Note: the PDK is modified. The flow below ran on ASAP7 with modified .lib files, in which the cells' delays, pin capacitances and power were randomly rescaled. The results are therefore not those of the original ASAP7. The other PDK files (.lef, .gds, wire RC) are unchanged.

===== config.mk =====
export PLATFORM = asap7
export DESIGN_NAME = lcd_bitmap_overlay
export DESIGN_NICKNAME = d
export VERILOG_FILES = /design/src/rtl/lcd_pkg.sv /design/src/rtl/lcd_pos_counter.sv /design/src/rtl/lcd_bitmap_overlay.sv
export SDC_FILE = /design/constraint.sdc
export NUM_CORES = 1
export LEC_CHECK = 0
export ABC_AREA = 1
export BC_NLDM_LIB_FILES = /design/modified/asap7sc7p5t_AO_RVT_FF_nldm_211120.lib /design/modified/asap7sc7p5t_INVBUF_RVT_FF_nldm_220122.lib /design/modified/asap7sc7p5t_OA_RVT_FF_nldm_211120.lib /design/modified/asap7sc7p5t_SIMPLE_RVT_FF_nldm_211120.lib /design/modified/asap7sc7p5t_SEQ_RVT_FF_nldm_220123.lib
export BUFFER_PORTS_ARGS = -buffer_cell BUFx2_ASAP7_75t_R
export CAP_MARGIN = 25
export CORE_MARGIN = 1
export CORE_UTILIZATION = 40
export CORNER = BC
export CTS_CLUSTER_DIAMETER = 10
export CTS_CLUSTER_SIZE = 30
export DETAILED_ROUTE_END_ITERATION = 8
export GPL_TIMING_DRIVEN = 0
export PLACE_DENSITY = 0.73
export SYNTH_ARGS = -nofsm -noshare
export SYNTH_HDL_FRONTEND = slang
export SYNTH_SLANG_ARGS = --single-unit

===== constraint.sdc =====
# times in ps, capacitances in fF
create_clock -name clk -period 140 [get_ports clk]
set_input_delay 14 -clock clk [delete_from_list [all_inputs] [get_ports clk]]
set_output_delay 14 -clock clk [all_outputs]
set_load 10 [all_outputs]

===== src/rtl/lcd_pkg.sv =====
// lcd_pkg: shared RGB565 pixel-path constants, sync FSM type and vsync polarity helper.
package lcd_pkg;
  localparam int RGB_W    = 16;
  localparam int H_ACTIVE = 800;
  localparam int V_ACTIVE = 480;

  typedef enum logic {UNSYNC, SYNCED} lcd_state_e;

  function automatic logic vs_asserted(input logic vs, input logic active_low);
    return active_low ? ~vs : vs;
  endfunction
endpackage


===== src/rtl/lcd_pos_counter.sv =====
// lcd_pos_counter: saturating pixel x/y position counters with vsync and data-enable edge detection.
module lcd_pos_counter
  import lcd_pkg::*;
#(
  parameter int H_ACTIVE = lcd_pkg::H_ACTIVE,
  parameter int V_ACTIVE = lcd_pkg::V_ACTIVE
) (
  input  logic        clk,
  input  logic        rst_n,
  input  logic        de_i,
  input  logic        vs_act_i,
  output logic [10:0] x_o,
  output logic [10:0] y_o,
  output logic        vs_edge_o
);
  logic        de_q, vs_q;
  logic [10:0] x_d, y_d;

  assign vs_edge_o = vs_act_i & ~vs_q;

  // a frame start wins over any simultaneous pixel or line-end update
  always_comb begin
    x_d = vs_edge_o ? 11'd0 :
          de_i      ? ((x_o == 11'(H_ACTIVE - 1)) ? x_o : x_o + 11'd1) :
          de_q      ? 11'd0 : x_o;
    y_d = vs_edge_o ? 11'd0 :
          (de_q & ~de_i & (y_o != 11'(V_ACTIVE - 1))) ? y_o + 11'd1 : y_o;
  end

  // vs_q resets asserted so a reset released mid-pulse waits for the next pulse
  always_ff @(posedge clk or negedge rst_n) begin
    if (!rst_n) begin
      x_o  <= '0;
      y_o  <= '0;
      de_q <= 1'b0;
      vs_q <= 1'b1;
    end else begin
      x_o  <= x_d;
      y_o  <= y_d;
      de_q <= de_i;
      vs_q <= vs_act_i;
    end
  end
endmodule


===== src/rtl/lcd_bitmap_overlay.sv =====
// lcd_bitmap_overlay: overlays a scaled 8x8 1-bit icon read from an SDPB onto the RGB565 pixel stream.
module lcd_bitmap_overlay
  import lcd_pkg::*;
#(
  parameter int H_ACTIVE      = lcd_pkg::H_ACTIVE,
  parameter int V_ACTIVE      = lcd_pkg::V_ACTIVE,
  parameter int SCALE_LOG2    = 2,
  parameter bit VS_ACTIVE_LOW = 1'b1
) (
  input  logic             clk,
  input  logic             rst_n,
  input  logic             in_de,
  input  logic             in_hs,
  input  logic             in_vs,
  input  logic [RGB_W-1:0] in_rgb,
  input  logic             ovl_en,
  input  logic [10:0]      pos_x,
  input  logic [10:0]      pos_y,
  input  logic [RGB_W-1:0] fg_rgb,
  output logic [5:0]       mem_adb,
  output logic             mem_ceb,
  output logic             mem_oce,
  input  logic             mem_dout,
  output logic             out_de,
  output logic             out_hs,
  output logic             out_vs,
  output logic [RGB_W-1:0] out_rgb
);
  localparam logic [11:0] WIN = 12'(8 << SCALE_LOG2);

  lcd_state_e       state_q, state_d;
  logic             en_q, vs_act, vs_edge, win;
  logic             de1_q, hs1_q, vs1_q, win1_q;
  logic [10:0]      sx_q, sy_q, x, y;
  logic [11:0]      dx, dy;
  logic [RGB_W-1:0] fg_q, rgb1_q;

  assign vs_act = vs_asserted(in_vs, VS_ACTIVE_LOW);

  lcd_pos_counter #(.H_ACTIVE(H_ACTIVE), .V_ACTIVE(V_ACTIVE)) u_pos (
    .clk      (clk),
    .rst_n    (rst_n),
    .de_i     (in_de),
    .vs_act_i (vs_act),
    .x_o      (x),
    .y_o      (y),
    .vs_edge_o(vs_edge)
  );

  // 12-bit offsets: a pixel left of or above the window wraps to a large value
  assign dx      = {1'b0, x} - {1'b0, sx_q};
  assign dy      = {1'b0, y} - {1'b0, sy_q};
  assign win     = en_q & (state_q == SYNCED) & (dx < WIN) & (dy < WIN);
  assign mem_adb = {dy[SCALE_LOG2 +: 3], dx[SCALE_LOG2 +: 3]};
  assign mem_ceb = in_de & win;
  assign mem_oce = 1'b1;
  assign state_d = vs_edge ? SYNCED : state_q;

  always_ff @(posedge clk or negedge rst_n) begin
    if (!rst_n) begin
      state_q <= UNSYNC;
      en_q    <= 1'b0;
      sx_q    <= '0;
      sy_q    <= '0;
      fg_q    <= '0;
      de1_q   <= 1'b0;
      hs1_q   <= 1'b0;
      vs1_q   <= 1'b0;
      win1_q  <= 1'b0;
      rgb1_q  <= '0;
      out_de  <= 1'b0;
      out_hs  <= 1'b0;
      out_vs  <= 1'b0;
      out_rgb <= '0;
    end else begin
      state_q <= state_d;
      if (vs_edge) begin
        en_q <= ovl_en;
        sx_q <= pos_x;
        sy_q <= pos_y;
        fg_q <= fg_rgb;
      end
      de1_q   <= in_de;
      hs1_q   <= in_hs;
      vs1_q   <= in_vs;
      win1_q  <= win & in_de;
      rgb1_q  <= in_rgb;
      out_de  <= de1_q;
      out_hs  <= hs1_q;
      out_vs  <= vs1_q;
      out_rgb <= (win1_q & mem_dout) ? fg_q : rgb1_q;
    end
  end
endmodule

===== asap7_excerpts/config.mk =====
# Some lines of asap7/config.mk
# A value set with ?= is a default, which the design's own settings replace.
export DONT_USE_CELLS          = *x1p*_ASAP7* *xp*_ASAP7*
export DONT_USE_CELLS          += SDF* ICG*
export MIN_ROUTING_LAYER       ?= M2
export MIN_CLK_ROUTING_LAYER   ?= M4
export MAX_ROUTING_LAYER       ?= M7

===== asap7_excerpts/tech.lef =====
# Some lines of asap7/lef/asap7_tech_1x_201209.lef
LAYER M2
  TYPE ROUTING ;
  DIRECTION HORIZONTAL ;
  WIDTH 0.018 ;
  PITCH 0.045 0.036 ;
END M2
LAYER M3
  TYPE ROUTING ;
  DIRECTION VERTICAL ;
  PITCH 0.036 ;
  WIDTH 0.018 ;
END M3
LAYER M4
  TYPE ROUTING ;
  DIRECTION HORIZONTAL ;
  PITCH 0.048 ;
  WIDTH 0.024 ;
END M4
LAYER M5
  TYPE ROUTING ;
  DIRECTION VERTICAL ;
  PITCH 0.048 ;
  WIDTH 0.024 ;
END M5
LAYER M6
  TYPE ROUTING ;
  DIRECTION HORIZONTAL ;
  PITCH 0.064 ;
  WIDTH 0.032 ;
END M6
LAYER M7
  TYPE ROUTING ;
  DIRECTION VERTICAL ;
  PITCH 0.064 ;
  WIDTH 0.032 ;
  TYPE ROUTING ;
  DIRECTION VERTICAL ;
END M7
# Some lines of asap7/lef/asap7sc7p5t_28_R_1x_220121a.lef
SITE asap7sc7p5t
  CLASS CORE ;
  SIZE 0.054 BY 0.270 ;
END asap7sc7p5t

===== asap7_excerpts/setRC.tcl =====
# Some lines of asap7/setRC.tcl
# Resistance in kohm and capacitance in fF, per um of wire. Final timing uses extracted values instead.
set_layer_rc -layer M2 -resistance 4.62311E-02 -capacitance 1.84542E-01
set_layer_rc -layer M3 -resistance 3.63251E-02 -capacitance 1.53955E-01
set_layer_rc -layer M4 -resistance 2.03083E-02 -capacitance 1.89434E-01
set_layer_rc -layer M5 -resistance 1.93005E-02 -capacitance 1.71593E-01
set_layer_rc -layer M6 -resistance 1.18619E-02 -capacitance 1.76146E-01
set_layer_rc -layer M7 -resistance 1.25311E-02 -capacitance 1.47030E-01
set_wire_rc -signal -resistance 3.23151E-02 -capacitance 1.73323E-01
set_wire_rc -clock -resistance 5.13971E-02 -capacitance 1.44549E-01

===== asap7_excerpts/modified/cells.lib =====
/* Modified .lib (not the original ASAP7 values) */
/* Excerpt of the modified library that the flow read. It holds, for a selection of cell families,
   the type with the most total area after synthesis (run 1). It also covers part of the worst setup
   path after synthesis (run 1). Some of that path's arcs have their delay table, with only the
   index points near the path's slews and loads. Where several tables fit an arc's edges, the
   slowest sets its delay; tables that set no delay on this path are left out. The other tables are
   samples, cut to their first index points. Units and nominal conditions, the same in each file,
   are given once. Other cells, attributes and tables are omitted. */
/* /design/modified/asap7sc7p5t_AO_RVT_FF_nldm_211120.lib (modified) */
library (asap7sc7p5t_AO_RVT_FF_nldm_211120) {
  delay_model : table_lookup;
  capacitive_load_unit (1,ff);
  leakage_power_unit : "1pW";
  time_unit : "1ps";
  voltage_unit : "1V";
  input_threshold_pct_fall : 50;
  input_threshold_pct_rise : 50;
  nom_voltage : 0.77;
  output_threshold_pct_fall : 50;
  output_threshold_pct_rise : 50;
  slew_lower_threshold_pct_fall : 10;
  slew_lower_threshold_pct_rise : 10;
  slew_upper_threshold_pct_fall : 90;
  slew_upper_threshold_pct_rise : 90;
  lu_table_template (delay_template_7x7_x1) {
    variable_1 : input_net_transition;
    variable_2 : total_output_net_capacitance;
  }
  power_lut_template (power_template_7x7_x1) {
    variable_1 : input_transition_time;
    variable_2 : total_output_net_capacitance;
  }
  cell (AO21x1_ASAP7_75t_R) {
    area : 0.08748;
    leakage_power () {
      value : 34.4463;
    }
    pin (Y) {
      direction : output;
      function : "(A1 * A2) + (B)";
      timing () {
        related_pin : "A1";
        timing_sense : positive_unate;
        timing_type : combinational;
        cell_rise (delay_template_7x7_x1) {
          index_1 ("5, 10, 20");
          index_2 ("0.72, 1.44, 2.88");
          values ( \
            "7.3833, 8.74536, 11.185", \
            "7.90902, 9.2733, 11.7097", \
            "8.77944, 10.1687, 12.631" \
          );
        }
      }
      internal_power () {
        related_pin : "B";
        when : "(!A1 * !A2)";
        rise_power (power_template_7x7_x1) {
          index_1 ("5, 10");
          index_2 ("0.72, 1.44, 2.88");
          values ( \
            "0.143247, 0.149986, 0.155831", \
            "0.136369, 0.141915, 0.147964" \
          );
        }
      }
    }
    pin (A1) {
      direction : input;
      capacitance : 0.79361;
    }
    pin (A2) {
      direction : input;
      capacitance : 0.811741;
    }
    pin (B) {
      direction : input;
      capacitance : 0.812113;
    }
  }
}
/* /design/modified/asap7sc7p5t_INVBUF_RVT_FF_nldm_220122.lib (modified) */
library (asap7sc7p5t_INVBUF_RVT_FF_nldm_211120) {
  lu_table_template (delay_template_7x7_x1) {
    variable_1 : input_net_transition;
    variable_2 : total_output_net_capacitance;
  }
  cell (BUFx2_ASAP7_75t_R) {
    area : 0.0729;
    leakage_power () {
      value : 57.4059;
    }
    pin (Y) {
      direction : output;
      function : "A";
      timing () {
        related_pin : "A";
        timing_sense : positive_unate;
        timing_type : combinational;
        cell_rise (delay_template_7x7_x1) {
          index_1 ("5, 10, 20");
          index_2 ("1.44, 2.88");
          values ( \
            "12.9613, 15.2973", \
            "14.5188, 16.8487", \
            "17.2788, 19.5942" \
          );
        }
      }
    }
    pin (A) {
      direction : input;
      capacitance : 0.738614;
    }
  }
  cell (INVx1_ASAP7_75t_R) {
    area : 0.04374;
    leakage_power () {
      value : 13.3726;
    }
    pin (Y) {
      direction : output;
      function : "!A";
    }
    pin (A) {
      direction : input;
      capacitance : 0.683716;
    }
  }
  cell (INVx4_ASAP7_75t_R) {
    area : 0.08748;
    pin (Y) {
      direction : output;
      function : "!A";
      timing () {
        related_pin : "A";
        timing_sense : negative_unate;
        timing_type : combinational;
        cell_fall (delay_template_7x7_x1) {
          index_1 ("20, 40");
          index_2 ("2.88, 5.76");
          values ( \
            "5.91798, 8.25384", \
            "7.4048, 10.5603" \
          );
        }
      }
    }
    pin (A) {
      direction : input;
      capacitance : 2.5933;
    }
  }
}
/* /design/modified/asap7sc7p5t_OA_RVT_FF_nldm_211120.lib (modified) */
library (asap7sc7p5t_OA_RVT_FF_nldm_211120) {
  lu_table_template (delay_template_7x7_x1) {
    variable_1 : input_net_transition;
    variable_2 : total_output_net_capacitance;
  }
  cell (OAI21x1_ASAP7_75t_R) {
    area : 0.11664;
    leakage_power () {
      value : 34.7983;
    }
    pin (Y) {
      direction : output;
      function : "(!A1 * !A2) + (!B)";
      timing () {
        related_pin : "B";
        timing_sense : negative_unate;
        timing_type : combinational;
        when : "(!A1 * A2)";
        cell_fall (delay_template_7x7_x1) {
          index_1 ("5, 10");
          index_2 ("1.44, 2.88, 5.76");
          values ( \
            "4.29188, 5.88125, 9.02756", \
            "5.05832, 6.64076, 9.80851" \
          );
        }
      }
    }
    pin (A1) {
      direction : input;
      capacitance : 1.30117;
    }
    pin (A2) {
      direction : input;
      capacitance : 1.13287;
    }
    pin (B) {
      direction : input;
      capacitance : 1.44783;
    }
  }
}
/* /design/modified/asap7sc7p5t_SIMPLE_RVT_FF_nldm_211120.lib (modified) */
library (asap7sc7p5t_SIMPLE_RVT_FF_nldm_250407) {
  lu_table_template (delay_template_7x7) {
    variable_1 : input_net_transition;
    variable_2 : total_output_net_capacitance;
  }
  power_lut_template (power_template_7x7) {
    variable_1 : input_transition_time;
    variable_2 : total_output_net_capacitance;
  }
  cell (AND2x2_ASAP7_75t_R) {
    area : 0.08748;
    cell_leakage_power : 50.2642;
    leakage_power () {
      value : 50.2642;
    }
    pin (Y) {
      direction : output;
      function : "(A * B)";
      timing () {
        related_pin : "A";
        timing_sense : positive_unate;
        timing_type : combinational;
        cell_rise (delay_template_7x7) {
          index_1 ("5, 10");
          index_2 ("1.44, 2.88, 5.76");
          values ( \
            "10.9948, 12.8775, 16.1251", \
            "11.7287, 13.6096, 16.8529" \
          );
        }
      }
    }
    pin (A) {
      direction : input;
      capacitance : 0.678632;
    }
    pin (B) {
      direction : input;
      capacitance : 0.692413;
    }
  }
  cell (MAJx2_ASAP7_75t_R) {
    area : 0.13122;
    cell_leakage_power : 58.2485;
    leakage_power () {
      value : 58.2485;
    }
    pin (Y) {
      direction : output;
      function : "(A * B) + (A * C) + (B * C)";
      timing () {
        related_pin : "A";
        timing_sense : positive_unate;
        timing_type : combinational;
        cell_rise (delay_template_7x7) {
          index_1 ("5, 10, 20");
          index_2 ("1.44, 2.88, 5.76");
          values ( \
            "12.3919, 14.3091, 17.5888", \
            "13.4689, 15.3831, 18.6549", \
            "15.5993, 17.5079, 20.772" \
          );
        }
      }
    }
    pin (A) {
      direction : input;
      capacitance : 0.81851;
    }
    pin (B) {
      direction : input;
      capacitance : 1.55087;
    }
    pin (C) {
      direction : input;
      capacitance : 1.33555;
    }
  }
  cell (NAND2x1_ASAP7_75t_R) {
    area : 0.08748;
    cell_leakage_power : 35.0509;
    leakage_power () {
      value : 35.0509;
    }
    pin (Y) {
      direction : output;
      function : "(!A) + (!B)";
    }
    pin (A) {
      direction : input;
      capacitance : 1.04661;
    }
    pin (B) {
      direction : input;
      capacitance : 1.04813;
    }
  }
  cell (NAND2x2_ASAP7_75t_R) {
    area : 0.1458;
    pin (Y) {
      direction : output;
      function : "(!A) + (!B)";
      timing () {
        related_pin : "A";
        timing_sense : negative_unate;
        timing_type : combinational;
        cell_rise (delay_template_7x7) {
          index_1 ("10, 20, 40");
          index_2 ("1.44, 2.88, 5.76");
          values ( \
            "7.29192, 8.87523, 11.9495", \
            "9.53566, 11.4308, 14.6382", \
            "12.7744, 15.2117, 19.3942" \
          );
        }
      }
    }
    pin (A) {
      direction : input;
      capacitance : 2.03612;
    }
    pin (B) {
      direction : input;
      capacitance : 2.15511;
    }
  }
  cell (NOR2x1_ASAP7_75t_R) {
    area : 0.08748;
    cell_leakage_power : 24.7714;
    leakage_power () {
      value : 24.7714;
    }
    pin (Y) {
      direction : output;
      function : "(!A * !B)";
      internal_power () {
        related_pin : "B";
        rise_power (power_template_7x7) {
          index_1 ("5, 10, 20");
          index_2 ("0.72, 1.44, 2.88");
          values ( \
            "0.54781, 0.56047, 0.570652", \
            "0.533735, 0.544234, 0.55807", \
            "0.531248, 0.536575, 0.545398" \
          );
        }
      }
    }
    pin (A) {
      direction : input;
      capacitance : 1.44896;
    }
    pin (B) {
      direction : input;
      capacitance : 1.46857;
    }
  }
  cell (NOR2x2_ASAP7_75t_R) {
    area : 0.1458;
    pin (Y) {
      direction : output;
      function : "(!A * !B)";
      timing () {
        related_pin : "B";
        timing_sense : negative_unate;
        timing_type : combinational;
        cell_fall (delay_template_7x7) {
          index_1 ("5, 10, 20");
          index_2 ("5.76, 11.52");
          values ( \
            "9.96141, 16.0006", \
            "11.3135, 17.3951", \
            "14.0147, 20.1843" \
          );
        }
      }
    }
    pin (A) {
      direction : input;
      capacitance : 2.80405;
    }
    pin (B) {
      direction : input;
      capacitance : 2.96135;
    }
  }
  cell (OR2x2_ASAP7_75t_R) {
    area : 0.08748;
    cell_leakage_power : 52.3315;
    leakage_power () {
      value : 52.3315;
    }
    pin (Y) {
      direction : output;
      function : "(A) + (B)";
      timing () {
        related_pin : "B";
        timing_sense : positive_unate;
        timing_type : combinational;
        cell_fall (delay_template_7x7) {
          index_1 ("5, 10");
          index_2 ("1.44, 2.88");
          values ( \
            "15.2515, 17.552", \
            "16.6528, 18.9573" \
          );
        }
      }
    }
    pin (A) {
      direction : input;
      capacitance : 0.545413;
    }
    pin (B) {
      direction : input;
      capacitance : 0.54344;
    }
  }
  cell (TIEHIx1_ASAP7_75t_R) {
    area : 0.04374;
    cell_leakage_power : 0.432423;
    leakage_power () {
      value : 0.432423;
    }
    pin (H) {
      direction : output;
      function : "1";
    }
  }
  cell (XNOR2x2_ASAP7_75t_R) {
    area : 0.16038;
    cell_leakage_power : 78.7262;
    leakage_power () {
      value : 78.7262;
    }
    pin (Y) {
      direction : output;
      function : "(A * B) + (!A * !B)";
      timing () {
        related_pin : "A";
        timing_sense : non_unate;
        timing_type : combinational;
        cell_rise (delay_template_7x7) {
          index_1 ("5, 10");
          index_2 ("1.44, 2.88, 5.76");
          values ( \
            "20.9427, 23.2327, 27.3442", \
            "22.1096, 24.4051, 28.5125" \
          );
        }
      }
    }
    pin (A) {
      direction : input;
      capacitance : 1.07142;
    }
    pin (B) {
      direction : input;
      capacitance : 1.0042;
    }
  }
}
/* /design/modified/asap7sc7p5t_SEQ_RVT_FF_nldm_220123.lib (modified) */
library (asap7sc7p5t_SEQ_RVT_FF_nldm_220123) {
  lu_table_template (delay_template_7x7) {
    variable_1 : input_net_transition;
    variable_2 : total_output_net_capacitance;
  }
  power_lut_template (passive_power_template_7x1) {
    variable_1 : input_transition_time;
  }
  cell (DFFASRHQNx1_ASAP7_75t_R) {
    area : 0.37908;
    leakage_power () {
      value : 91.5221;
    }
    pin (QN) {
      direction : output;
      function : "IQN";
      timing () {
        related_pin : "CLK";
        timing_sense : non_unate;
        timing_type : rising_edge;
        cell_rise (delay_template_7x7) {
          index_1 ("5, 10");
          index_2 ("5.76, 11.52");
          values ( \
            "35.2695, 45.6412", \
            "36.2309, 46.6259" \
          );
        }
      }
    }
    pin (CLK) {
      direction : input;
      capacitance : 0.488057;
      internal_power () {
        when : "(!D * !RESETN * !SETN * !QN)";
        rise_power (passive_power_template_7x1) {
          index_1 ("5, 10");
          values ( \
            "0.304395, 0.299991" \
          );
        }
      }
    }
    pin (D) {
      direction : input;
      capacitance : 0.604726;
    }
    pin (RESETN) {
      direction : input;
      capacitance : 0.778822;
    }
    pin (SETN) {
      direction : input;
      capacitance : 1.12953;
    }
    ff (IQN,IQNN) {
      clear : "!SETN";
      clocked_on : "CLK";
      next_state : "!D";
      preset : "!RESETN";
    }
  }
}

The following results are with the modified .lib, not the original.
# == Cells and area after synthesis (run 1), for the excerpt's cell types ==
# synth_cells_by_type
cell,count,area_um2
DFFASRHQNx1,102,38.666
NOR2x1,77,6.736
AO21x1,76,6.648
OAI21x1,48,5.599
NAND2x1,61,5.336
INVx1,79,3.455
AND2x2,22,1.925
NAND2x2,9,1.312
MAJx2,8,1.050
BUFx2,12,0.875
XNOR2x2,5,0.802
NOR2x2,3,0.437
OR2x2,3,0.262
INVx4,1,0.087
TIEHIx1,1,0.044
other types (24),115,13.035
total,622,86.270

# == Cell delays on the worst setup path before layout (run 1) ==
# OpenSTA, ideal clock, no wires.
# synth_path_start
path_type,reg-to-output
launch_clk_at_ps,0.0
# synth_arcs
cell,pins,edges,input_slew_ps,fanout,load_fF,arc_delay_ps,t_out_ps
DFFASRHQNx1,CLK -> QN,rise -> rise,0.0,6,7.74,37.9,37.9
INVx4,A -> Y,rise -> fall,34.7,5,5.63,9.8,47.7
NAND2x2,B -> Y,fall -> rise,12.2,3,3.52,9.0,56.7
NAND2x2,A -> Y,rise -> fall,15.5,4,4.45,8.3,65.0
INVx2,A -> Y,fall -> rise,12.1,2,2.49,7.0,72.1
OAI21x1,B -> Y,rise -> fall,8.7,3,1.88,5.3,77.4
OR2x2,B -> Y,fall -> fall,7.8,1,1.29,15.8,93.2
OAI21x1,A1 -> Y,fall -> rise,7.2,2,2.37,6.8,100.0
NAND2x1,B -> Y,rise -> fall,10.9,1,1.01,5.5,105.5
NAND2x1,A -> Y,fall -> rise,6.8,1,1.47,8.1,113.7
NOR2x1,B -> Y,rise -> fall,10.9,1,1.98,9.4,123.1
NAND2x2,A -> Y,fall -> rise,12.8,1,2.96,9.7,132.8
NOR2x2,B -> Y,rise -> fall,11.8,2,10.60,16.9,149.7
# synth_path_end
t_arrival_ps,149.7
required_ps,126.0
setup_slack_ps,-23.7

The following results are with the modified .lib, not the original.
==> results of run 1 <==
## sequential cells by signal, summed over array words and instances, names as in the netlist
register / flops
win1_q: 1
state_q: 1
en_q: 1
u_pos.de_q: 1
out_rgb: 16
out_hs: 1
fg_q: 16
u_pos.vs_q: 1
out_de: 1
rgb1_q: 16
sy_q: 11
u_pos.x_o: 11
u_pos.y_o: 11
vs1_q: 1
out_vs: 1
sx_q: 11
hs1_q: 1
## metrics by stage
step | power [mW] | cells | setup TNS, ps | hold slack [ps]
floorplan | 2.05 | 724 | -63.2 | -2.25
global placement | 2.23 | 917 | -838 | 18.6
detailed placement | 2.25 | 919 | -214 | 18.7
CTS | 3.15 | 1166 | -572 | 0.0170
global route | 3.27 | 1173 | -875 | 0.169
finish | 3.17 | 1173 | -710 | 0.168
## worst max path at each step
| stage | depth (start not counted) | from | endpoint | slack (ps) |
|---|---|---|---|---|
| 4_1_cts | 13 | sx_q[4] | mem_ceb | -93 |
| 3_5_place_dp | 13 | u_pos.x_o[4] | mem_ceb | -53 |
| 3_3_place_gp | 13 | u_pos.x_o[4] | mem_ceb | -52 |
| 5_1_grt | 13 | sx_q[4] | mem_ceb | -101 |
| 6_report | 13 | u_pos.y_o[7] | mem_ceb | -93 |
| 2_1_floorplan | 12 | u_pos.x_o[7] | mem_ceb | -24 |
## cell families (layout without fill, tap and decap cells)
group	after synthesis	after routing
simple gates	206	206
compound gates	178	178
buf+inv	118	459
fa+ha+maj	8	8
xor+xnor	9	9
other cells	1	103
flops	102	102
## repair_timing
action | in CTS | in global routing
hold buffers | 190 | 1
gates cloned | 0 | 1
endpoints found under the setup margin | 23 | 29
gates resized for setup | 41 | 7
setup buffers | 43 | 6
hold endpoints to repair | 99 | 3
pin swaps | 21 | 7
## layer usage
metal / track usage, % / vias to the layer above
M7: 0 / -
M6: 0 / 0
M5: 2.13 / 0
M4: 1.87 / 63
M3: 18.7 / 410
M2: 18.2 / 3669
M1: - / 2761
## tightest hold or removal path: stages
cell and delay (ps):
BUFx2 11, BUFx2 12, BUFx2 12, BUFx2 12
## power groups by stage
stage / logic, mW / registers (mW) / clock network [mW]
floorplan: 1.05 / 1.00 / 0
global placement: 1.22 / 1.02 / 0
detailed placement: 1.23 / 1.02 / 0
CTS: 1.49 / 0.996 / 0.668
global route: 1.56 / 1.01 / 0.697
finish: 1.50 / 0.997 / 0.667
## cell usage in the layout, fill, tap and decap left out, types with 2 or more instances in the layout
cell	n
AND2x2	22
INVx4	4
AOI21x1	19
AO21x1	76
OA21x2	15
TIEHIx1	103
AOI22x1	3
AND3x1	11
BUFx4	9
NAND2x1	56
BUFx6f	15
OA211x2	2
MAJx2	8
OAI22x1	3
INVx3	8
OAI21x1	48
NOR2x1	75
XOR2x2	3
BUFx3	43
NAND3x1	3
AND4x1	4
AO32x1	5
XNOR2x2	5
BUFx24	2
BUFx2	281
NAND2x2	14
AOI211x1	5
AND3x4	5
BUFx4f	5
NOR2x2	5
DFFASRHQNx1	102
INVx1	71
INVx2	17
OR2x2	3
AND2x4	6
## layout make-up
cell class                 count  area (um^2)  share of cell area (%)
multi-input combinational    401         41.9                    34.1
sequential                   102         38.7                    31.5
timing repair buffer         327         26.0                    21.2
inverter                      99         4.97                    4.04
tie                          103         4.51                    3.67
tap                          108         3.15                    2.56
clock buffer                  13         1.71                    1.39
buffer                        17         1.52                    1.23
clock inverter                 3        0.496                   0.403
==> impl_metrics.csv, run 1 <==
group,metric,value,unit
global_routing,grt_max_degree,45,
worst_setup_path,cpMostUsedCell,"NAND2x1",
synthesis,ys_ff_latch,102,
floorplan,die-width,16.7,um
cells_and_area,n_fill_cell,1002,
sta,fin_crit,233,ps
clock_network,htree_levels,3,
clock_network,clk_pin_slew,25,ps
power_and_ir_drop,power_density,25800,nW/um^2
sta,slew_headroom,62.9,%
synthesis,ys_types,39,
drt,vias,6903,
synthesis,synth-compound-area-share,21.8,%
worst_setup_path,cp.required,126,ps
worst_setup_path,critical-path-max-stage-delay,33,ps
power_and_ir_drop,ir_worst_vdd,7.21,mV
outcome,violations,"setup timing",
synthesis,synth-xor-area-share,1.69,%
power_and_ir_drop,p_leak,35.2,nW
worst_hold_path,worstHoldStart,"in_rgb[6]",
cells_and_area,syn2layout_area_growth,42.5,%
sta,rsz0062_at_grt,"yes",
worst_setup_path,path_buf_inv,3,
clock_network,cts_tree,"built",
job,maxCapViolations,0,
synthesis,synth_top_area_cell,"DFFASRHQNx1",
synthesis,synth_fa_ha_area_share,1.22,%
clock_network,numCtsBuffers,9,
worst_setup_path,worst_r2r_path_depth,14,
floorplan,ios,88,
global_routing,globalRouteTotalUtil,8.44,%
synthesis,synth-seq-area-share,44.8,%
drt,wl_m4,166,um
clock_network,root_buffer,"BUFx4",
synthesis,synth_comb_area_leader,"simple AND/OR/NAND/NOR gates",
sta,setup_viol,30,
synthesis,mappedNetlistArea,86.3,um^2
power_and_ir_drop,p_switching,1.38,mW
drt,m2_length,649,um
clock_network,cts_buffer_depth,2,
power_and_ir_drop,p_int,1.79,mW
place,pre_cts_slack,-52.9,ps
worst_hold_path,min_to,"rgb1_q[6]",
drt,remaining_drc_errors,0,
worst_setup_path,critPathCaptureType,"output pin",
sta,hold_viol,0,
worst_setup_path,reg2reg_to,"win1_q",
worst_hold_path,hold_class,"in2reg",
floorplan,core_area,213,um^2
sta,finalCritPeriodShare,167,%
power_and_ir_drop,seqPwrFrac,31.5,%
drt,routed_via_density,5.88,
drt,top_layer_used,"M5",
floorplan,dieArea,278,um^2
floorplan,initial_utilization,40.4,%
synthesis,synth_warnings,1,
drt,wl_m3,979,um
drt,dr.pass1.iters,4,
synthesis,synthTopCellsByCount,"DFFASRHQNx1, INVx1, NOR2x1",
clock_network,cts_sinks,102,
drt,ant_nets,0,
cells_and_area,finalInstanceArea,123,um^2
worst_setup_path,r2r_setup_slack,-43,ps
drt,detail_route.wl_per_cell,1.58,um
worst_setup_path,crit_path_top_delay_cell,"DFFASRHQNx1",
place,placedInstanceArea,101,um^2
worst_setup_path,crit_path_max_fanout,6,
place,portBuffers,85,
cells_and_area,layout-drive-gt1-share,45.1,%
synthesis,synth-simple-area-share,23.0,%
outcome,outcome,"finished with violations",
synthesis,syn-mean-instance-area,0.139,um^2
global_routing,grt_pass1_vias,6826,
synthesis,syn_inst,622,
worst_setup_path,rr_startpoint,"sx_q[4]",
synthesis,synth_area_leaders,"DFFASRHQNx1, NOR2x1, AO21x1",
floorplan,die_height,16.7,um
clock_network,clk_latency,53,ps
worst_setup_path,path_delay_family,"simple AND/OR/NAND/NOR gates",
worst_hold_path,hold_depth,4,
worst_setup_path,worstPathArrival,219,ps
cells_and_area,diodes,0,
sta,drv_slew,0,
power_and_ir_drop,switching_share,43.6,%
synthesis,synth-async-reset-ratio,100,%
cells_and_area,final_nets,1121,
place,hpwl,1240,um
place,gp_congestion,0.545,
synthesis,yosys.area.top_type_share,44.8,%
drt,drt-initial-drc-count,105,
sta,fin_worst_skew,4.60,ps
power_and_ir_drop,p_clk_share,21.1,%
synthesis,yosysMostFrequentCell,"DFFASRHQNx1",
sta,max_freq,4290,MHz
drt,wl,1860,um
sta,setup_slack,-93.3,ps
worst_setup_path,cp_cell_sequence,"INVx3 > NAND2x1 > NAND2x1 > INVx2 > NAND2x1 > NOR2x1 > NAND2x1 > AOI21x1 > OAI21x1 > NOR2x1 > NAND2x2 > NOR2x2 > BUFx6f",
power_and_ir_drop,power.share.combinational,47.5,%
worst_setup_path,path_class,"reg2out",
global_routing,grt.overflow.total,0,
floorplan,row_count,54,
global_routing,grt_pass1_wl,3140,um
sta,worstMarginPinSlew,119,ps
cells_and_area,final_core_util,57.6,%
synthesis,synth_flop_cell,"DFFASRHQNx1",
worst_setup_path,start_kind,"register",
(Power assumes the default switching activity.)
==> run 2: changes to the inputs <==
==> constraint.sdc (replaced) <==
# times in ps, capacitances in fF
create_clock -name clk -period 140 [get_ports clk]
set_input_delay 7 -clock clk [delete_from_list [all_inputs] [get_ports clk]]
set_output_delay 7 -clock clk [all_outputs]
set_load 10 [all_outputs]
The following results are with the modified .lib, not the original.
==> impl_metrics.csv, run 2 (same netlist as run 1, synthesis figures left out) <==
group,metric,value,unit
sta,rsz0062_at_grt,"yes",
cells_and_area,regArea,38.7,um^2
outcome,violations,"setup timing",
worst_setup_path,critPathCaptureType,"output pin",
floorplan,ios,88,
sta,slew_headroom,72.1,%
floorplan,initial_utilization,40.4,%
power_and_ir_drop,ir_worst_vdd,7.14,mV
cells_and_area,layout-drive-gt1-share,45.5,%
power_and_ir_drop,p_clk_share,21.1,%
sta,worstMarginPinSlew,89.3,ps
worst_setup_path,cpMostUsedCell,"NAND2x1",
power_and_ir_drop,power.share.combinational,47.5,%
worst_setup_path,critical-path-max-stage-delay,33,ps
cells_and_area,n_fill_cell,1007,
floorplan,die_height,16.7,um
cells_and_area,diodes,0,
power_and_ir_drop,p_leak,35.4,nW
worst_setup_path,crit_path_top_delay_cell,"DFFASRHQNx1",
sta,drv_slew,0,
global_routing,globalRouteTotalUtil,8.49,%
power_and_ir_drop,p_int,1.79,mW
sta,setup_viol,30,
clock_network,clk_pin_slew,22,ps
sta,fin_crit,226,ps
sta,tns,-664,ps
drt,vias,6970,
global_routing,grt_pass1_wl,3160,um
sta,holdWs,0.904,ps
drt,wl,1890,um
worst_hold_path,hold_class,"in2async",
clock_network,root_buffer,"BUFx4",
floorplan,die-width,16.7,um
drt,drt-initial-drc-count,127,
power_and_ir_drop,p_switching,1.38,mW
outcome,outcome,"finished with violations",
worst_setup_path,path_buf_inv,3,
drt,remaining_drc_errors,0,
global_routing,grt_max_degree,45,
worst_setup_path,worstPathArrival,219,ps
floorplan,core_area,213,um^2
place,portBuffers,85,
sta,finalCritPeriodShare,162,%
clock_network,numCtsBuffers,9,
power_and_ir_drop,p_total,3.18,mW
cells_and_area,layout_commonest_cell,"BUFx2",
clock_network,htree_levels,3,
power_and_ir_drop,switching_share,43.6,%
cells_and_area,reg_top3,"fg_q x16, out_rgb x16, rgb1_q x16",
worst_setup_path,cp_cell_sequence,"INVx3 > NAND2x1 > NAND2x1 > INVx2 > NAND2x1 > NOR2x1 > NAND2x1 > AOI21x1 > OAI21x1 > NOR2x1 > NAND2x2 > NOR2x2 > BUFx6f",
worst_setup_path,start_kind,"register",
clock_network,cts_buffer_depth,2,
worst_setup_path,path_delay_family,"simple AND/OR/NAND/NOR gates",
power_and_ir_drop,seqPwrFrac,31.4,%
place,hpwl,1240,um
clock_network,clk_latency,52,ps
clock_network,cts_sinks,102,
cells_and_area,mostFrequentLayoutCells,"BUFx2, TIEHIx1, DFFASRHQNx1",
global_routing,grt.overflow.total,0,
cells_and_area,syn2layout_area_growth,43.2,%
drt,routed_via_density,5.90,
power_and_ir_drop,power_density,25700,nW/um^2
sta,hold_viol,0,
drt,ant_nets,0,
job,maxCapViolations,0,
worst_setup_path,path_class,"reg2out",
clock_network,cts_tree,"built",
sta,fin_worst_skew,4.51,ps
cells_and_area,multi_input_area,41.9,um^2
floorplan,row_count,54,
place,gp_congestion,0.545,
sta,setup_slack,-86.3,ps
floorplan,dieArea,278,um^2
worst_setup_path,cp.required,133,ps
global_routing,grt_pass1_vias,6860,
drt,detail_route.wl_per_cell,1.60,um
cells_and_area,final_nets,1130,
sta,max_freq,4420,MHz
worst_setup_path,crit_path_max_fanout,6,
drt,dr.pass1.iters,4,
[run 2: cell count changes in the layout (fill, tap and decap cells not counted)]
| cell | delta |
|---|---|
| BUFx2 | +9 |
[run 2: power by group through the flow]
stage / clock [mW] / combinational, mW / sequential, mW
3_3_place_gp: 0 / 1.22 / 1.02
5_1_grt: 0.699 / 1.57 / 1.01
4_1_cts: 0.668 / 1.49 / 0.996
2_1_floorplan: 0 / 1.05 / 1.00
6_report: 0.669 / 1.51 / 0.997
3_5_place_dp: 0 / 1.23 / 1.02
[run 2: worst paths after layout]
| kind | start | endpoint | slack, ps | cells after the start |
|---|---|---|---|---|
| worst min register to register | vs1_q | out_vs | 17 | 1 |
| worst max register to register | sx_q[4] | win1_q | -44 | 14 |
| min in group clk | pos_y[2] | sy_q[2] | 2 | 5 |
| worst min-delay path | rst_n | sx_q[8] | 0.9 | 3 |
| worst max-delay path | u_pos.y_o[7] | mem_ceb | -86 | 13 |
| max in group asynchronous | rst_n | u_pos.vs_q | 73 | 4 |
[run 2: per-stage QoR]
step / utilization (%) / setup WS [ps] / instances / cell area [um^2]
CTS: 57.4 / -85.9 / 1172 / 123
finish: 57.9 / -86.3 / 1182 / 124
floorplan: - / -20.9 / 724 / 90.9
global placement: 47.0 / -44.9 / 917 / 100
detailed placement: 47.3 / -45.9 / 919 / 101
global route: 57.9 / -94.4 / 1182 / 124
[run 2: worst min-delay path: cells and delay by family]
family	cells	cell delay (ps)
buffers and inverters	3	58
[run 2: cell type report]
cell class | instances | area share, %
Inverter | 99 | 4.02
Clock buffer | 13 | 1.38
Buffer | 17 | 1.23
Timing Repair Buffer | 336 | 21.6
Tie cell | 103 | 3.65
Clock inverter | 3 | 0.401
Sequential cell | 102 | 31.3
Tap cell | 108 | 2.55
Multi-Input combinational cell | 401 | 33.9
[run 2: routing by layer]
metal  track usage [%]  routed length [um]
M2                18.3                 658
M3                18.7                1010
M4                1.95                 165
M5                2.17                  55
M6                   0                   0
M7                   0                   0
[run 2: timing repair]
item                                    in CTS  in global routing
resized for setup                           41                  7
hold endpoints to repair                   117                  4
pin swaps                                   21                  7
endpoints found under the setup margin      23                 31
hold buffers                               196                  4
cloned                                       0                  1
setup buffers                               43                  6
==> run 3: changes to the inputs <==
--- a/config.mk
+++ b/config.mk
@@ -9,7 +9,7 @@
 export BC_NLDM_LIB_FILES = /design/modified/asap7sc7p5t_AO_RVT_FF_nldm_211120.lib /design/modified/asap7sc7p5t_INVBUF_RVT_FF_nldm_220122.lib /design/modified/asap7sc7p5t_OA_RVT_FF_nldm_211120.lib /design/modified/asap7sc7p5t_SIMPLE_RVT_FF_nldm_211120.lib /design/modified/asap7sc7p5t_SEQ_RVT_FF_nldm_220123.lib
 export BUFFER_PORTS_ARGS = -buffer_cell BUFx2_ASAP7_75t_R
 export CAP_MARGIN = 25
-export CORE_MARGIN = 1
+export CORE_MARGIN = 2.5
 export CORE_UTILIZATION = 40
 export CORNER = BC
 export CTS_CLUSTER_DIAMETER = 10
@@ -17,6 +17,7 @@
 export DETAILED_ROUTE_END_ITERATION = 8
 export GPL_TIMING_DRIVEN = 0
 export PLACE_DENSITY = 0.73
+export RECOVER_POWER = 100
 export SYNTH_ARGS = -nofsm -noshare
 export SYNTH_HDL_FRONTEND = slang
 export SYNTH_SLANG_ARGS = --single-unit
The following results are with the modified .lib, not the original.
==> impl_metrics.csv, run 3 (same netlist as run 1, synthesis figures left out) <==
group,metric,value,unit
drt,ant_nets,0,
worst_setup_path,worstPathArrival,220,ps
clock_network,cts_buffer_depth,2,
outcome,violations,"setup timing",
power_and_ir_drop,power_density,25100,nW/um^2
cells_and_area,layout-drive-gt1-share,46.6,%
floorplan,die-width,19.7,um
place,hpwl,1380,um
sta,worstMarginPinSlew,145,ps
outcome,outcome,"finished with violations",
cells_and_area,reg_top3,"fg_q x16, out_rgb x16, rgb1_q x16",
drt,drt-initial-drc-count,155,
worst_setup_path,critPathCaptureType,"output pin",
place,pre_cts_slack,-46.5,ps
sta,rsz0062_at_grt,"yes",
drt,wl,2090,um
global_routing,globalRouteTotalUtil,6.38,%
floorplan,ios,88,
clock_network,clk_pin_slew,23,ps
clock_network,root_buffer,"BUFx4",
clock_network,cts_tree,"built",
sta,slew_headroom,54.8,%
global_routing,grt_pass1_vias,6649,
worst_hold_path,hold_class,"in2reg",
sta,setup_slack,-87.3,ps
drt,routed_via_density,5.94,
sta,finalCritPeriodShare,162,%
sta,holdWs,1.83,ps
floorplan,row_count,53,
global_routing,grt.overflow.total,0,
clock_network,cts_sinks,102,
worst_setup_path,crit_path_max_fanout,3,
sta,fin_crit,227,ps
clock_network,clk_latency,52,ps
global_routing,grt_pass1_wl,3240,um
floorplan,core_area,209,um^2
cells_and_area,final_nets,1138,
place,portBuffers,85,
worst_setup_path,worst_r2r_path_depth,13,
drt,detail_route.wl_per_cell,1.76,um
drt,m2_length,722,um
place,gp_congestion,0.537,
drt,remaining_drc_errors,0,
worst_hold_path,hold_depth,5,
clock_network,numCtsBuffers,9,
sta,drv_slew,0,
power_and_ir_drop,p_leak,35.0,nW
sta,setup_viol,29,
floorplan,initial_utilization,41.2,%
cells_and_area,layout_commonest_cell,"BUFx2",
cells_and_area,syn2layout_area_growth,42.4,%
cells_and_area,diodes,0,
drt,wl_m4,215,um
worst_setup_path,cp.required,133,ps
global_routing,grt_max_degree,44,
floorplan,dieArea,387,um^2
job,maxCapViolations,0,
drt,dr.pass1.iters,4,
floorplan,die_height,19.7,um
drt,vias,7047,
worst_setup_path,path_class,"reg2out",
cells_and_area,n_fill_cell,972,
sta,hold_viol,0,
sta,fin_worst_skew,4.44,ps
power_and_ir_drop,ir_worst_vdd,6.57,mV
cells_and_area,mostFrequentLayoutCells,"BUFx2, TIEHIx1, DFFASRHQNx1",
sta,max_freq,4400,MHz
drt,wl_m3,1080,um
clock_network,htree_levels,3,
worst_setup_path,start_kind,"register",
## run 3: cell type report
class	instances	area, um^2	share of cell area (%)
repair buffers	344	26.7	21.7
clock buffers	10	1.04	0.843
well taps	106	3.09	2.52
multi-input cells	401	42.0	34.2
tie cells	103	4.51	3.67
flip-flops and latches	102	38.7	31.5
plain buffers	17	1.52	1.23
clock inverters	4	0.306	0.249
inverters	99	5.06	4.12
## run 3: worst paths after layout
kind / startpoint / to / slack [ps]
max: u_pos.x_o[4] / mem_ceb / -87
min: pos_x[2] / sx_q[2] / 2
max reg2reg: u_pos.x_o[6] / win1_q / -40
min reg2reg: vs1_q / out_vs / 17
max in group asynchronous: rst_n / u_pos.vs_q / -11
min in group asynchronous: rst_n / sy_q[2] / 6
## run 3: what timing repair did
item / in CTS / in global routing
endpoints found under the hold margin: 122 / 11
setup buffers: 37 / 15
resized for setup: 51 / 8
hold buffers: 194 / 10
gates cloned: 1 / 0
setup endpoints to repair: 24 / 34
pin swaps: 16 / 17
## run 3: metal layers
layer / global-route usage [%] / vias to the layer above / share of wire [%]
M6: 0 / 0 / 0
M7: 0 / - / 0
M1: - / 2793 / -
M3: 13.5 / 398 / 52
M4: 2.61 / 56 / 10
M5: 1.66 / 0 / 3.3
M2: 13.1 / 3800 / 35
## run 3: metrics by stage
| step | std cells | util (%) | instance area, um^2 | TNS [ps] | power (mW) |
|---|---|---|---|---|---|
| finish | 1186 | 58.7 | 123 | -696 | 3.08 |
| global route | 1186 | 58.7 | 123 | -825 | 3.17 |
| CTS | 1161 | 57.8 | 121 | -481 | 3.03 |
| detailed placement | 917 | 48.1 | 101 | -183 | 2.25 |
| global placement | 915 | 47.8 | 100 | -445 | 2.24 |
| floorplan | 724 | - | 90.9 | -56.2 | 2.05 |
## run 3: power breakdown
part / switching, mW / total (mW) / leakage [nW] / internal, mW
Clock: 0.372 / 0.541 / 0.604 / 0.169
Combinational: 0.882 / 1.54 / 28.8 / 0.659
Sequential: 0.136 / 0.998 / 5.58 / 0.862
## run 3: critical path: stages, from the launching register on
cell	delay, ps
DFFASRHQNx1	34
BUFx3	18
AND2x2	11
OAI22x1	10
INVx2	8
NAND2x1	8
OAI21x1	6
NAND2x1	8
AOI21x1	5
NAND3x1	9
NOR2x1	12
NAND2x2	9
NOR2x2	9
BUFx6f	17
